===== src/rtl/mcpu_pkg.sv =====
// Shared types and encodings for the multi-cycle MIPS control sequencer.
package mcpu_pkg;

    typedef enum logic [3:0] {
        S_IDLE     = 4'd0,
        S_FETCH    = 4'd1,
        S_DECODE   = 4'd2,
        S_EXEC_R   = 4'd3,
        S_R_WB     = 4'd4,
        S_MEM_ADDR = 4'd5,
        S_MEM_RD   = 4'd6,
        S_MEM_WB   = 4'd7,
        S_MEM_WR   = 4'd8,
        S_BRANCH   = 4'd9,
        S_JUMP     = 4'd10,
        S_EXEC_I   = 4'd11,
        S_I_WB     = 4'd12,
        S_TRAP     = 4'd13
    } state_t;

    // Opcodes (IR[31:26])
    localparam logic [5:0] OP_RTYPE = 6'b000000;
    localparam logic [5:0] OP_LW    = 6'b100011;
    localparam logic [5:0] OP_SW    = 6'b101011;
    localparam logic [5:0] OP_BEQ   = 6'b000100;
    localparam logic [5:0] OP_J     = 6'b000010;
    localparam logic [5:0] OP_ADDI  = 6'b001000;

    // R-type function codes (IR[5:0])
    localparam logic [5:0] FN_ADD = 6'b100000;
    localparam logic [5:0] FN_SUB = 6'b100010;
    localparam logic [5:0] FN_AND = 6'b100100;
    localparam logic [5:0] FN_OR  = 6'b100101;
    localparam logic [5:0] FN_SLT = 6'b101010;

    // ALU operation codes
    localparam logic [3:0] ALU_AND = 4'b0000;
    localparam logic [3:0] ALU_OR  = 4'b0001;
    localparam logic [3:0] ALU_ADD = 4'b0010;
    localparam logic [3:0] ALU_SUB = 4'b0110;
    localparam logic [3:0] ALU_SLT = 4'b0111;

    // ALU B operand select
    localparam logic [1:0] SRCB_REG    = 2'b00;
    localparam logic [1:0] SRCB_FOUR   = 2'b01;
    localparam logic [1:0] SRCB_IMM    = 2'b10;
    localparam logic [1:0] SRCB_IMM_SH = 2'b11;

    // PC source select
    localparam logic [1:0] PCSRC_ALU    = 2'b00;
    localparam logic [1:0] PCSRC_ALUOUT = 2'b01;
    localparam logic [1:0] PCSRC_JUMP   = 2'b10;

    // Fault codes
    localparam logic [1:0] FAULT_NONE    = 2'b00;
    localparam logic [1:0] FAULT_ILLEGAL = 2'b01;
    localparam logic [1:0] FAULT_TIMEOUT = 2'b10;

    // States that sit on the memory port waiting for mem_ready
    function automatic logic is_mem_state(state_t s);
        return (s == S_FETCH) || (s == S_MEM_RD) || (s == S_MEM_WR);
    endfunction

endpackage


===== src/rtl/multicycle_control_fsm_if.sv =====
// Unified memory port between the sequencer and instruction/data memory.
// Handshake: a request (mem_read or mem_write, with i_or_d selecting the
// address) is held stable from the cycle it rises until the cycle in which
// mem_ready is sampled high; that cycle completes the transfer. mem_read and
// mem_write are never high together.
interface multicycle_control_fsm_if;
    logic mem_read;
    logic mem_write;
    logic i_or_d;
    logic mem_ready;

    modport master (output mem_read, output mem_write, output i_or_d, input mem_ready);
    modport slave  (input mem_read, input mem_write, input i_or_d, output mem_ready);
endinterface


===== src/rtl/mcpu_alu_decoder.sv =====
// Combinational funct decoder: ALU operation plus a legal-funct flag.
module mcpu_alu_decoder
    import mcpu_pkg::*;
(
    input  logic [5:0] funct,
    output logic [3:0] alu_control,
    output logic       legal
);

    // Map the R-type funct field onto an ALU operation
    always_comb begin
        alu_control = ALU_ADD;
        legal       = 1'b1;
        case (funct)
            FN_ADD:  alu_control = ALU_ADD;
            FN_SUB:  alu_control = ALU_SUB;
            FN_AND:  alu_control = ALU_AND;
            FN_OR:   alu_control = ALU_OR;
            FN_SLT:  alu_control = ALU_SLT;
            default: legal = 1'b0;
        endcase
    end

endmodule


===== src/rtl/multicycle_control_fsm.sv =====
// Multi-cycle MIPS sequencer: FETCH/DECODE/EXEC/MEM/WB over a shared datapath,
// with retired-instruction counting and traps on illegal ops or memory timeout.
module multicycle_control_fsm
    import mcpu_pkg::*;
#(
    parameter int CNT_W      = 32,
    parameter int WAIT_LIMIT = 16
) (
    input  logic                  clk,
    input  logic                  reset_n,
    input  logic [5:0]            opcode,
    input  logic [5:0]            funct,
    input  logic                  zero,
    input  logic                  halt,
    multicycle_control_fsm_if.master mem,
    output logic                  pc_write,
    output logic                  ir_write,
    output logic                  reg_dst,
    output logic                  mem_to_reg,
    output logic                  reg_write,
    output logic                  alu_src_a,
    output logic [1:0]            alu_src_b,
    output logic [3:0]            alu_control,
    output logic [1:0]            pc_source,
    output logic [CNT_W-1:0]      retired_count,
    output logic [1:0]            fault,
    output logic [3:0]            state_dbg
);

    // Counter holds 0..WAIT_LIMIT-1; the cycle that would reach WAIT_LIMIT traps instead
    localparam int WAIT_W = (WAIT_LIMIT > 1) ? $clog2(WAIT_LIMIT) : 1;
    localparam logic [WAIT_W-1:0] WAIT_LAST = (WAIT_LIMIT == 0) ? '0 : WAIT_W'(WAIT_LIMIT - 1);

    state_t            state_q, state_d;
    logic [CNT_W-1:0]  cnt_q, cnt_d;
    logic [1:0]        fault_q, fault_d;
    logic [WAIT_W-1:0] wait_q, wait_d;
    logic [3:0]        dec_alu;
    logic              dec_legal;
    logic              retire;

    mcpu_alu_decoder u_alu_dec (
        .funct       (funct),
        .alu_control (dec_alu),
        .legal       (dec_legal)
    );

    // State, retire counter, fault code and memory wait counter
    always_ff @(posedge clk or negedge reset_n) begin
        if (!reset_n) begin
            state_q <= S_IDLE;
            cnt_q   <= '0;
            fault_q <= FAULT_NONE;
            wait_q  <= '0;
        end else begin
            state_q <= state_d;
            cnt_q   <= cnt_d;
            fault_q <= fault_d;
            wait_q  <= wait_d;
        end
    end

    // Next state, retirement and timeout detection
    always_comb begin
        state_d = state_q;
        cnt_d   = cnt_q;
        fault_d = fault_q;
        wait_d  = '0;
        retire  = 1'b0;
        case (state_q)
            S_IDLE:     if (!halt) state_d = S_FETCH;
            S_FETCH:    if (mem.mem_ready) state_d = S_DECODE;
            S_DECODE: begin
                case (opcode)
                    OP_RTYPE:     state_d = dec_legal ? S_EXEC_R : S_TRAP;
                    OP_LW, OP_SW: state_d = S_MEM_ADDR;
                    OP_BEQ:       state_d = S_BRANCH;
                    OP_J:         state_d = S_JUMP;
                    OP_ADDI:      state_d = S_EXEC_I;
                    default:      state_d = S_TRAP;
                endcase
                if (state_d == S_TRAP) fault_d = FAULT_ILLEGAL;
            end
            S_EXEC_R:   state_d = S_R_WB;
            S_MEM_ADDR: state_d = (opcode == OP_LW) ? S_MEM_RD : S_MEM_WR;
            S_MEM_RD:   if (mem.mem_ready) state_d = S_MEM_WB;
            S_MEM_WR:   if (mem.mem_ready) retire = 1'b1;
            S_EXEC_I:   state_d = S_I_WB;
            S_R_WB, S_MEM_WB, S_BRANCH, S_JUMP, S_I_WB: retire = 1'b1;
            S_TRAP:     state_d = S_TRAP;
            default:    state_d = S_IDLE;
        endcase
        if (retire) begin
            cnt_d   = cnt_q + 1'b1;
            state_d = halt ? S_IDLE : S_FETCH;
        end
        if (is_mem_state(state_q) && !mem.mem_ready && (WAIT_LIMIT != 0)) begin
            if (wait_q == WAIT_LAST) begin
                state_d = S_TRAP;
                fault_d = FAULT_TIMEOUT;
            end else begin
                wait_d = wait_q + WAIT_W'(1);
            end
        end
    end

    // Moore control decode; pc_write/ir_write also follow mem_ready or zero
    always_comb begin
        pc_write      = 1'b0;
        ir_write      = 1'b0;
        mem.mem_read  = 1'b0;
        mem.mem_write = 1'b0;
        mem.i_or_d    = 1'b0;
        reg_dst       = 1'b0;
        mem_to_reg    = 1'b0;
        reg_write     = 1'b0;
        alu_src_a     = 1'b0;
        alu_src_b     = SRCB_REG;
        alu_control   = ALU_AND;
        pc_source     = PCSRC_ALU;
        case (state_q)
            S_FETCH: begin
                mem.mem_read = 1'b1;
                alu_src_b    = SRCB_FOUR;
                alu_control  = ALU_ADD;
                ir_write     = mem.mem_ready;
                pc_write     = mem.mem_ready;
            end
            S_DECODE: begin
                alu_src_b   = SRCB_IMM_SH;
                alu_control = ALU_ADD;
            end
            S_EXEC_R: begin
                alu_src_a   = 1'b1;
                alu_control = dec_alu;
            end
            S_R_WB: begin
                reg_dst   = 1'b1;
                reg_write = 1'b1;
            end
            S_MEM_ADDR, S_EXEC_I: begin
                alu_src_a   = 1'b1;
                alu_src_b   = SRCB_IMM;
                alu_control = ALU_ADD;
            end
            S_MEM_RD: begin
                mem.mem_read = 1'b1;
                mem.i_or_d   = 1'b1;
            end
            S_MEM_WB: begin
                mem_to_reg = 1'b1;
                reg_write  = 1'b1;
            end
            S_MEM_WR: begin
                mem.mem_write = 1'b1;
                mem.i_or_d    = 1'b1;
            end
            S_BRANCH: begin
                alu_src_a   = 1'b1;
                alu_control = ALU_SUB;
                pc_source   = PCSRC_ALUOUT;
                pc_write    = zero;
            end
            S_JUMP: begin
                pc_source = PCSRC_JUMP;
                pc_write  = 1'b1;
            end
            S_I_WB:     reg_write = 1'b1;
            default: ;
        endcase
    end

    assign retired_count = cnt_q;
    assign fault         = fault_q;
    assign state_dbg     = state_q;

endmodule


===== src/flat_wrapper.sv =====
// flat-port wrapper written by rule: the top's interface ports become plain ports
module multicycle_control_fsm_flat import mcpu_pkg::*;
#(
    parameter int CNT_W      = 32,
    parameter int WAIT_LIMIT = 16
)
  (clk, reset_n, opcode, funct, zero, halt, pc_write, ir_write, reg_dst, mem_to_reg, reg_write, alu_src_a, alu_src_b, alu_control, pc_source, retired_count, fault, state_dbg, mem_mem_read, mem_mem_write, mem_i_or_d, mem_mem_ready);
  multicycle_control_fsm_if mem_i ();
  input  logic clk;
  input  logic reset_n;
  input  logic [5:0] opcode;
  input  logic [5:0] funct;
  input  logic zero;
  input  logic halt;
  output logic pc_write;
  output logic ir_write;
  output logic reg_dst;
  output logic mem_to_reg;
  output logic reg_write;
  output logic alu_src_a;
  output logic [1:0] alu_src_b;
  output logic [3:0] alu_control;
  output logic [1:0] pc_source;
  output logic [CNT_W-1:0] retired_count;
  output logic [1:0] fault;
  output logic [3:0] state_dbg;
  output wire logic [$bits(mem_i.mem_read)-1:0] mem_mem_read;
  output wire logic [$bits(mem_i.mem_write)-1:0] mem_mem_write;
  output wire logic [$bits(mem_i.i_or_d)-1:0] mem_i_or_d;
  input wire logic [$bits(mem_i.mem_ready)-1:0] mem_mem_ready;
  assign mem_mem_read = mem_i.mem_read;
  assign mem_mem_write = mem_i.mem_write;
  assign mem_i_or_d = mem_i.i_or_d;
  assign mem_i.mem_ready = mem_mem_ready;
  multicycle_control_fsm #(.CNT_W(CNT_W), .WAIT_LIMIT(WAIT_LIMIT)) u_core (.clk(clk), .reset_n(reset_n), .opcode(opcode), .funct(funct), .zero(zero), .halt(halt), .mem(mem_i), .pc_write(pc_write), .ir_write(ir_write), .reg_dst(reg_dst), .mem_to_reg(mem_to_reg), .reg_write(reg_write), .alu_src_a(alu_src_a), .alu_src_b(alu_src_b), .alu_control(alu_control), .pc_source(pc_source), .retired_count(retired_count), .fault(fault), .state_dbg(state_dbg));
endmodule

===== config.mk =====
export PLATFORM = ihp-sg13g2
export DESIGN_NAME = multicycle_control_fsm_flat
export DESIGN_NICKNAME = d
export VERILOG_FILES = /design/src/rtl/mcpu_pkg.sv /design/src/rtl/multicycle_control_fsm_if.sv /design/src/rtl/mcpu_alu_decoder.sv /design/src/rtl/multicycle_control_fsm.sv /design/src/flat_wrapper.sv
export SDC_FILE = /design/constraint.sdc
export NUM_CORES = 1
export LEC_CHECK = 0
export BUFFER_PORTS_ARGS = -buffer_cell sg13g2_buf_2
export CORE_UTILIZATION = 31
export DETAILED_ROUTE_END_ITERATION = 7
export SLEW_MARGIN = 20
export SYNTH_ARGS = -nofsm -noshare
export SYNTH_HDL_FRONTEND = slang
export SYNTH_SLANG_ARGS = --single-unit

===== constraint.sdc =====
create_clock -name clk -period 3.4 [get_ports clk]
set_input_delay 0.17 -clock clk [delete_from_list [all_inputs] [get_ports clk]]
set_output_delay 0.17 -clock clk [all_outputs]
set_load 0.01 [all_outputs]

===== ihp-sg13g2_excerpts/config.mk =====
# From ihp-sg13g2/config.mk (excerpt)
# A value set with ?= is a default, which the design's own settings replace.
export DONT_USE_CELLS += \
sg13g2_lgcp_1 \
sg13g2_sighold \
sg13g2_slgcp_1 \
sg13g2_dfrbp_2
export IO_PLACER_V ?= Metal2
export IO_PLACER_H ?= Metal3
export CORE_MARGIN ?= 17.5
export PLACE_DENSITY ?= 0.65
export MIN_ROUTING_LAYER    ?= Metal2
export MAX_ROUTING_LAYER    ?= Metal5

===== ihp-sg13g2_excerpts/tech.lef =====
# From ihp-sg13g2/lef/sg13g2_tech.lef (excerpt)
LAYER Metal2
  TYPE ROUTING ;
  DIRECTION VERTICAL ;
  PITCH 0.48 ;
  WIDTH 0.20 ;
END Metal2
LAYER Metal3
  TYPE ROUTING ;
  DIRECTION HORIZONTAL ;
  PITCH 0.42 ;
  WIDTH 0.20 ;
END Metal3
LAYER Metal4
  TYPE ROUTING ;
  DIRECTION VERTICAL ;
  PITCH 0.48 ;
  WIDTH 0.20 ;
END Metal4
LAYER Metal5
  TYPE ROUTING ;
  DIRECTION HORIZONTAL ;
  PITCH 0.42 ;
  WIDTH 0.20 ;
END Metal5
# From ihp-sg13g2/lef/sg13g2_stdcell.lef (excerpt)
SITE CoreSite
  CLASS CORE ;
  SIZE 0.48 BY 3.78 ;
END CoreSite

===== ihp-sg13g2_excerpts/setRC.tcl =====
# From ihp-sg13g2/setRC.tcl (excerpt)
# kohm/um and pF/um, for estimates until the routed wires are extracted.
set_layer_rc -layer Metal2 -resistance 2.53519E-03 -capacitance 1.69121E-04
set_layer_rc -layer Metal3 -resistance 1.54329E-03 -capacitance 1.82832E-04
set_layer_rc -layer Metal4 -resistance 6.31424E-04 -capacitance 1.66454E-04
set_layer_rc -layer Metal5 -resistance 6.84051E-04 -capacitance 8.57431E-05
set_wire_rc -signal -resistance 2.07259E-03 -capacitance 1.73072E-04
set_wire_rc -clock -resistance 2.48603E-03 -capacitance 1.44812E-04

===== ihp-sg13g2_excerpts/cells.lib =====
/* Excerpt of the cell library that the flow read, with its values unchanged. Cells: for some kinds
   of gate, the type with the most total area after synthesis. Some cells of the worst setup path
   after synthesis are included. Delay tables are given for some arcs of that path, cut to the rows
   and columns near its slews and loads. Where several tables fit an arc's edges, the slowest sets
   its delay; tables that set no delay on this path are left out. Further tables are examples, with
   their first few index points only. Other cells, attributes and tables are omitted. */
/* ihp-sg13g2/lib/sg13g2_stdcell_typ_1p20V_25C.lib */
library (sg13g2_stdcell_typ_1p20V_25C) {
  delay_model : table_lookup;
  capacitive_load_unit (1,pf);
  leakage_power_unit : "1pW";
  time_unit : "1ns";
  voltage_unit : "1V";
  nom_temperature : 25;
  nom_voltage : 1.2;
  operating_conditions (sg13g2_stdcell_typ_1p20V_25C) {
    process : 1;
    temperature : 25;
    voltage : 1.2;
  }
  lu_table_template (TIMING_DELAY_7x7ds1) {
    variable_1 : input_net_transition;
    variable_2 : total_output_net_capacitance;
  }
  power_lut_template (passive_POWER_7x1ds1) {
    variable_1 : input_transition_time;
  }
  cell (sg13g2_buf_4) {
    area : 14.5152;
    pin (X) {
      direction : "output";
      function : "A";
      max_capacitance : 1.2;
      timing () {
        related_pin : "A";
        timing_sense : positive_unate;
        timing_type : combinational;
        cell_fall (TIMING_DELAY_7x7ds1) {
          index_1 ("0.0186, 0.0966");
          index_2 ("0.001, 0.0936");
          values ( \
            "0.0624446, 0.126646", \
            "0.0998451, 0.165055" \
          );
        }
      }
    }
    pin (A) {
      direction : "input";
      capacitance : 0.00370215;
    }
  }
  cell (sg13g2_dfrbpq_1) {
    area : 48.9888;
    cell_leakage_power : 510.516;
    pin (Q) {
      direction : "output";
      function : "IQ";
      max_capacitance : 0.3;
      timing () {
        related_pin : "CLK";
        timing_sense : non_unate;
        timing_type : rising_edge;
        cell_rise (TIMING_DELAY_7x7ds1) {
          index_1 ("0.0186, 0.0966");
          index_2 ("0.001, 0.0234, 0.039");
          values ( \
            "0.156312, 0.221556, 0.264872", \
            "0.193883, 0.259702, 0.303134" \
          );
        }
      }
    }
    pin (CLK) {
      direction : "input";
      capacitance : 0.00276968;
      internal_power () {
        rise_power (passive_POWER_7x1ds1) {
          index_1 ("0.0186, 0.0966");
          values ( \
            "0.0110468, 0.0106605" \
          );
        }
      }
    }
    pin (D) {
      direction : "input";
      capacitance : 0.00141962;
    }
    pin (RESET_B) {
      direction : "input";
      capacitance : 0.00508666;
    }
    ff (IQ,IQN) {
      clear : "RESET_B'";
      clocked_on : "CLK";
      next_state : "D";
    }
  }
  cell (sg13g2_inv_1) {
    area : 5.4432;
    cell_leakage_power : 63.0032;
    pin (Y) {
      direction : "output";
      function : "!(A)";
      max_capacitance : 0.3;
    }
    pin (A) {
      direction : "input";
      capacitance : 0.00286745;
    }
  }
  cell (sg13g2_nand2_1) {
    area : 7.2576;
    cell_leakage_power : 81.2456;
    pin (Y) {
      direction : "output";
      function : "!(A*B)";
      max_capacitance : 0.3;
    }
    pin (A) {
      direction : "input";
      capacitance : 0.00288593;
    }
    pin (B) {
      direction : "input";
      capacitance : 0.00297812;
    }
  }
  cell (sg13g2_nand4_1) {
    area : 10.8864;
    pin (Y) {
      direction : "output";
      function : "!(A*B*C*D)";
      max_capacitance : 0.3;
      timing () {
        related_pin : "C";
        timing_sense : negative_unate;
        timing_type : combinational;
        cell_fall (TIMING_DELAY_7x7ds1) {
          index_1 ("0.0186, 0.0966, 0.174, 0.3294");
          index_2 ("0.001, 0.0234");
          values ( \
            "0.0791897, 0.257114", \
            "0.10484, 0.287102", \
            "0.122763, 0.31317", \
            "0.149237, 0.359991" \
          );
        }
      }
    }
    pin (A) {
      direction : "input";
      capacitance : 0.00287103;
    }
    pin (B) {
      direction : "input";
      capacitance : 0.00301034;
    }
    pin (C) {
      direction : "input";
      capacitance : 0.00302907;
    }
    pin (D) {
      direction : "input";
      capacitance : 0.00299934;
    }
  }
  cell (sg13g2_nor2_1) {
    area : 7.2576;
    cell_leakage_power : 82.9235;
    pin (Y) {
      direction : "output";
      function : "!(A+B)";
      max_capacitance : 0.3;
    }
    pin (A) {
      direction : "input";
      capacitance : 0.00304068;
    }
    pin (B) {
      direction : "input";
      capacitance : 0.00291906;
    }
  }
  cell (sg13g2_nor4_2) {
    area : 21.7728;
    pin (Y) {
      direction : "output";
      function : "!(A+B+C+D)";
      max_capacitance : 0.6;
      timing () {
        related_pin : "D";
        timing_sense : negative_unate;
        timing_type : combinational;
        cell_rise (TIMING_DELAY_7x7ds1) {
          index_1 ("0.0186, 0.0966");
          index_2 ("0.001, 0.0468, 0.078");
          values ( \
            "0.0622659, 0.339914, 0.524625", \
            "0.0865372, 0.365531, 0.550956" \
          );
        }
      }
    }
    pin (A) {
      direction : "input";
      capacitance : 0.00575888;
    }
    pin (B) {
      direction : "input";
      capacitance : 0.00571716;
    }
    pin (C) {
      direction : "input";
      capacitance : 0.00567206;
    }
    pin (D) {
      direction : "input";
      capacitance : 0.00553397;
    }
  }
  cell (sg13g2_xnor2_1) {
    area : 14.5152;
    pin (Y) {
      direction : "output";
      function : "!(A^B)";
      max_capacitance : 0.3;
      timing () {
        related_pin : "B";
        timing_sense : positive_unate;
        timing_type : combinational;
        when : "A";
        cell_rise (TIMING_DELAY_7x7ds1) {
          index_1 ("0.0186, 0.0966, 0.174");
          index_2 ("0.001, 0.0234");
          values ( \
            "0.0680719, 0.134896", \
            "0.100331, 0.168662", \
            "0.121679, 0.190904" \
          );
        }
      }
    }
    pin (A) {
      direction : "input";
      capacitance : 0.00562179;
    }
    pin (B) {
      direction : "input";
      capacitance : 0.00508831;
    }
  }
  cell (sg13g2_xor2_1) {
    area : 14.5152;
    cell_leakage_power : 184.817;
    pin (X) {
      direction : "output";
      function : "(A^B)";
      max_capacitance : 0.3;
    }
    pin (A) {
      direction : "input";
      capacitance : 0.00574527;
    }
    pin (B) {
      direction : "input";
      capacitance : 0.00513561;
    }
  }
}

Cells and area after synthesis, for the excerpt's cell types
{ "synth_cell_usage": {"columns": ["cell", "n", "area_um2"], "rows": [
  ["dfrbpq_1", 42, 2057.5],
  ["xor2_1", 19, 275.8],
  ["xnor2_1", 18, 261.3],
  ["nor2_1", 33, 239.5],
  ["nand2_1", 27, 196.0],
  ["inv_1", 23, 125.2],
  ["buf_4", 5, 72.6],
  ["nand4_1", 5, 54.4],
  ["nor4_2", 2, 43.5],
  ["types not in the excerpt (27)", 119, 1289.8],
  ["total", 293, 4615.6]
]} }

Slew, load and delay along the worst setup path after synthesis
Ideal clock, no wire load.
{ "synth_launch": {"path_type": "reg2reg", "launch_clk_at_ns": 0.0000} }
{ "synth_arcs": {"columns": ["cell", "arc", "edge_in_out", "input_slew_ns", "fanout", "output_load_pF", "cell_delay_ns", "out_arrival_ns"], "rows": [
  ["dfrbpq_1", "CLK->Q", "rise->rise", 0.0000, 4, 0.0220, 0.2085, 0.2085],
  ["nand4_1", "C->Y", "rise->fall", 0.0979, 2, 0.0047, 0.1352, 0.3438],
  ["or4_1", "B->X", "fall->fall", 0.1010, 1, 0.0036, 0.2189, 0.5626],
  ["buf_4", "A->X", "fall->fall", 0.0440, 7, 0.0185, 0.0868, 0.6494],
  ["or4_1", "D->X", "fall->fall", 0.0299, 1, 0.0036, 0.1543, 0.8037],
  ["buf_4", "A->X", "fall->fall", 0.0439, 8, 0.0413, 0.1026, 0.9064],
  ["nor4_2", "D->Y", "fall->rise", 0.0463, 1, 0.0051, 0.0958, 1.0022],
  ["xnor2_1", "B->Y", "rise->rise", 0.1084, 1, 0.0014, 0.1048, 1.1071]
]} }
{ "synth_path_end": {"arrival_ns": 1.1071, "t_required_ns": 3.2720, "slack_ns": 2.1650} }

==> flow_metrics.env <==
export IMPL_rows=31
export IMPL_drv_fanout=0
export IMPL_r2r_start="u_core.state_dbg[0]"
export IMPL_arrival_ns=1.88
export IMPL_antenna_found_initial=0
export IMPL_grt_pass1_vias=2216
export IMPL_fin_crit_sh=0.521
export IMPL_io_buffers=70
export IMPL_synth_area_leaders="dfrbpq_1, xor2_1, xnor2_1"
export IMPL_boundaryPins=72
export IMPL_hold_ws_ns=0.155
export IMPL_layout_drive_gt1_share=0.246
export IMPL_r2r_slack_ns=1.63
export IMPL_synth_main_ff_cell="dfrbpq_1"
export IMPL_cts_max_level=3
export IMPL_worstSetupStartpointType="flip-flop"
export IMPL_worstPathRequired_ns=3.51
export IMPL_dr_wl_metal4_um=99
export IMPL_synth_area_um2=4620
export IMPL_drcViolationCount=0
export IMPL_place_ws_ns=1.63
export IMPL_hold_path_class="input port to asynchronous set/reset pin"
export IMPL_hold_buffers=0
export IMPL_core_um2=14200
export IMPL_die_area_um2=24700
export IMPL_slew_headroom=0.870
export IMPL_slew_violations=0
export IMPL_drt_first_pass_iters=5
export IMPL_netlist_cell_type_count=36
export IMPL_synth_avg_cell_area_um2=15.8
export IMPL_nets=395
export IMPL_grt_max_degree=9
export IMPL_synth_top_cell_area_share=0.446
export IMPL_place_gp_congestion=0.484
export IMPL_cts_buffer_depth=2
export IMPL_vias=2135
export IMPL_start_util=0.324
export IMPL_tns_ns=0
export IMPL_status="complete, no violations"
export IMPL_power_density_nw_per_um2=288
export IMPL_ant_nets=0
export IMPL_setup_ws_ns=1.63
export IMPL_grt_usage=0.0519
export IMPL_critical_path_class="flip-flop to flip-flop"
export IMPL_setup_worst_path_end_class="flip-flop"
export IMPL_antennaDiodeCount=0
export IMPL_cap_violations=0
export IMPL_die_w_um=157
export IMPL_skew_ns=0.00442
export IMPL_synth_seq_cells=42
export IMPL_netlist_instances=293
export IMPL_grt_ovfl_total=0
export IMPL_clock_sinks=42
export IMPL_cts_setup_buffers=0
export IMPL_cts_resized=0
export IMPL_rsz0062_at_grt="false"
export IMPL_reg2regPathDepth=9
export IMPL_viasPerCell=5.59
export IMPL_synth_largest_area_cell="dfrbpq_1"
export IMPL_finalCriticalPeriod_ns=1.77
export IMPL_syn_nets=310
export IMPL_clock_latency_ns=0.23
export IMPL_drt_iter0_markers=149
export IMPL_seq_area_frac_synth=0.446
export IMPL_finalSetupViolations=0
export IMPL_reg2reg_to="u_core.retired_count[18]"
export IMPL_max_freq_mhz=564
export IMPL_p_leak_nw=571
export IMPL_nWellTaps=0
export IMPL_ys_warn_count=1
export IMPL_dp_hpwl_um=7510
export IMPL_crit_fanout=8
export IMPL_wl_per_cell_um=23.6
export IMPL_root_buffer="buf_4"
export IMPL_cts_buffers=9
export IMPL_grt_pass1_wl_um=14500
export IMPL_die_y_um=157
export IMPL_dr_wl_metal3_um=3770
export IMPL_wl_metal2_um=5160
export IMPL_drt_total_wl_um=9030
export IMPL_tightestPinTransition_ns=0.327
export IMPL_ir_worst_vdd_v=0.00198
export IMPL_area_growth_pct=15.7
export IMPL_path_clk_slew_ns=0.04
export IMPL_hold_viol=0
export IMPL_cts_tree="done"
area by class of cell:
class	count	area (um^2)
repair buffers	90	780
fillers	943	8890
flip-flops and latches	42	2060
inverters	23	125
clock buffers	9	131
multi-input cells	211	2210
clock inverters	6	32.7
tie cells	1	7.26
sequential cells by signal, summed over array words and instances (netlist names):
register              flops
u_core.fault              2
u_core.retired_count     32
u_core.wait_q             4
u_core.state_dbg          4
metrics by stage:
stage               total power [W]   util  cells  instance area, um^2
detailed placement          0.00134  0.364    367                 5180
floorplan                   0.00117      -    293                 4620
global placement            0.00133  0.364    367                 5180
CTS                         0.00155  0.375    382                 5340
global route                0.00164  0.375    382                 5340
finish                      0.00154  0.375    382                 5340
cell usage after synthesis (3+ instances only):
cell type and n:
o21ai_1 12, buf_1 6, nor3_2 7, xor2_1 19
or4_1 3, nor2_1 33, xnor2_1 18, nand3b_1 4
nor4_1 8, nor3_1 17, nand4_1 5, nand3_1 8
a22oi_1 5, nand2_1 27, dfrbpq_1 42, inv_1 23
nand2b_1 8, nor2b_1 6, buf_4 5, or2_1 4
buf_8 4, a21oi_1 9
power by group:
| group | total [W] | internal (W) | switching, W |
|---|---|---|---|
| combinational | 0.000517 | 0.000215 | 0.000301 |
| sequential | 0.000809 | 0.000759 | 0.0000500 |
| clock | 0.000211 | 0.000102 | 0.000108 |
logic make-up after synthesis:
family | count (synthesis) | synth area share
buffers and inverters | 39 | 0.0747
and+or+nand+nor | 143 | 0.294
DFF | 42 | 0.446
other | 1 | 0.00157
AOI/OAI and AO/OA | 31 | 0.0680
xor gates and xnor gates | 37 | 0.116
critical path, cell delays in order, from the launching register on:
cell and delay, ns:
dfrbpq_1 0.25, buf_1 0.16, or3_1 0.12, and4_1 0.18, o21ai_1 0.13, buf_1 0.15
buf_1 0.19, buf_1 0.19, nor3_1 0.16, xor2_1 0.12
metal layers:
metal,up-vias,part of all wire,track usage
Metal1,1182,-,-
Metal2,930,0.57,0.136
Metal3,23,0.42,0.0783
Metal4,0,0.011,0
Metal5,-,0,0
cell usage in the layout (no fill, tap or decap), types with 3 or more instances in the layout:
cell,instances
nand3b_1,4
a22oi_1,5
inv_1,29
buf_1,20
a21oi_1,9
nand3_1,8
nor2_1,33
buf_4,9
nand2_1,27
or4_1,3
nor3_1,17
nor4_1,8
nor3_2,7
or2_1,4
o21ai_1,12
nand2b_1,8
xnor2_1,18
xor2_1,19
nor2b_1,6
nand4_1,5
dfrbpq_1,42
buf_2,70
worst max-delay path by stage:
stage / end / slack (ns) / startpoint
after global placement: u_core.retired_count[21] / 1.69 / u_core.state_dbg[0]
final: u_core.retired_count[18] / 1.63 / u_core.state_dbg[0]
after global routing: u_core.retired_count[20] / 1.46 / u_core.state_dbg[0]
after floorplan: u_core.retired_count[27] / 2.16 / u_core.retired_count[6]
after detailed placement: u_core.retired_count[18] / 1.63 / u_core.state_dbg[0]
after CTS: u_core.retired_count[18] / 1.61 / u_core.state_dbg[0]
Power figures use the tool's default switching activity.
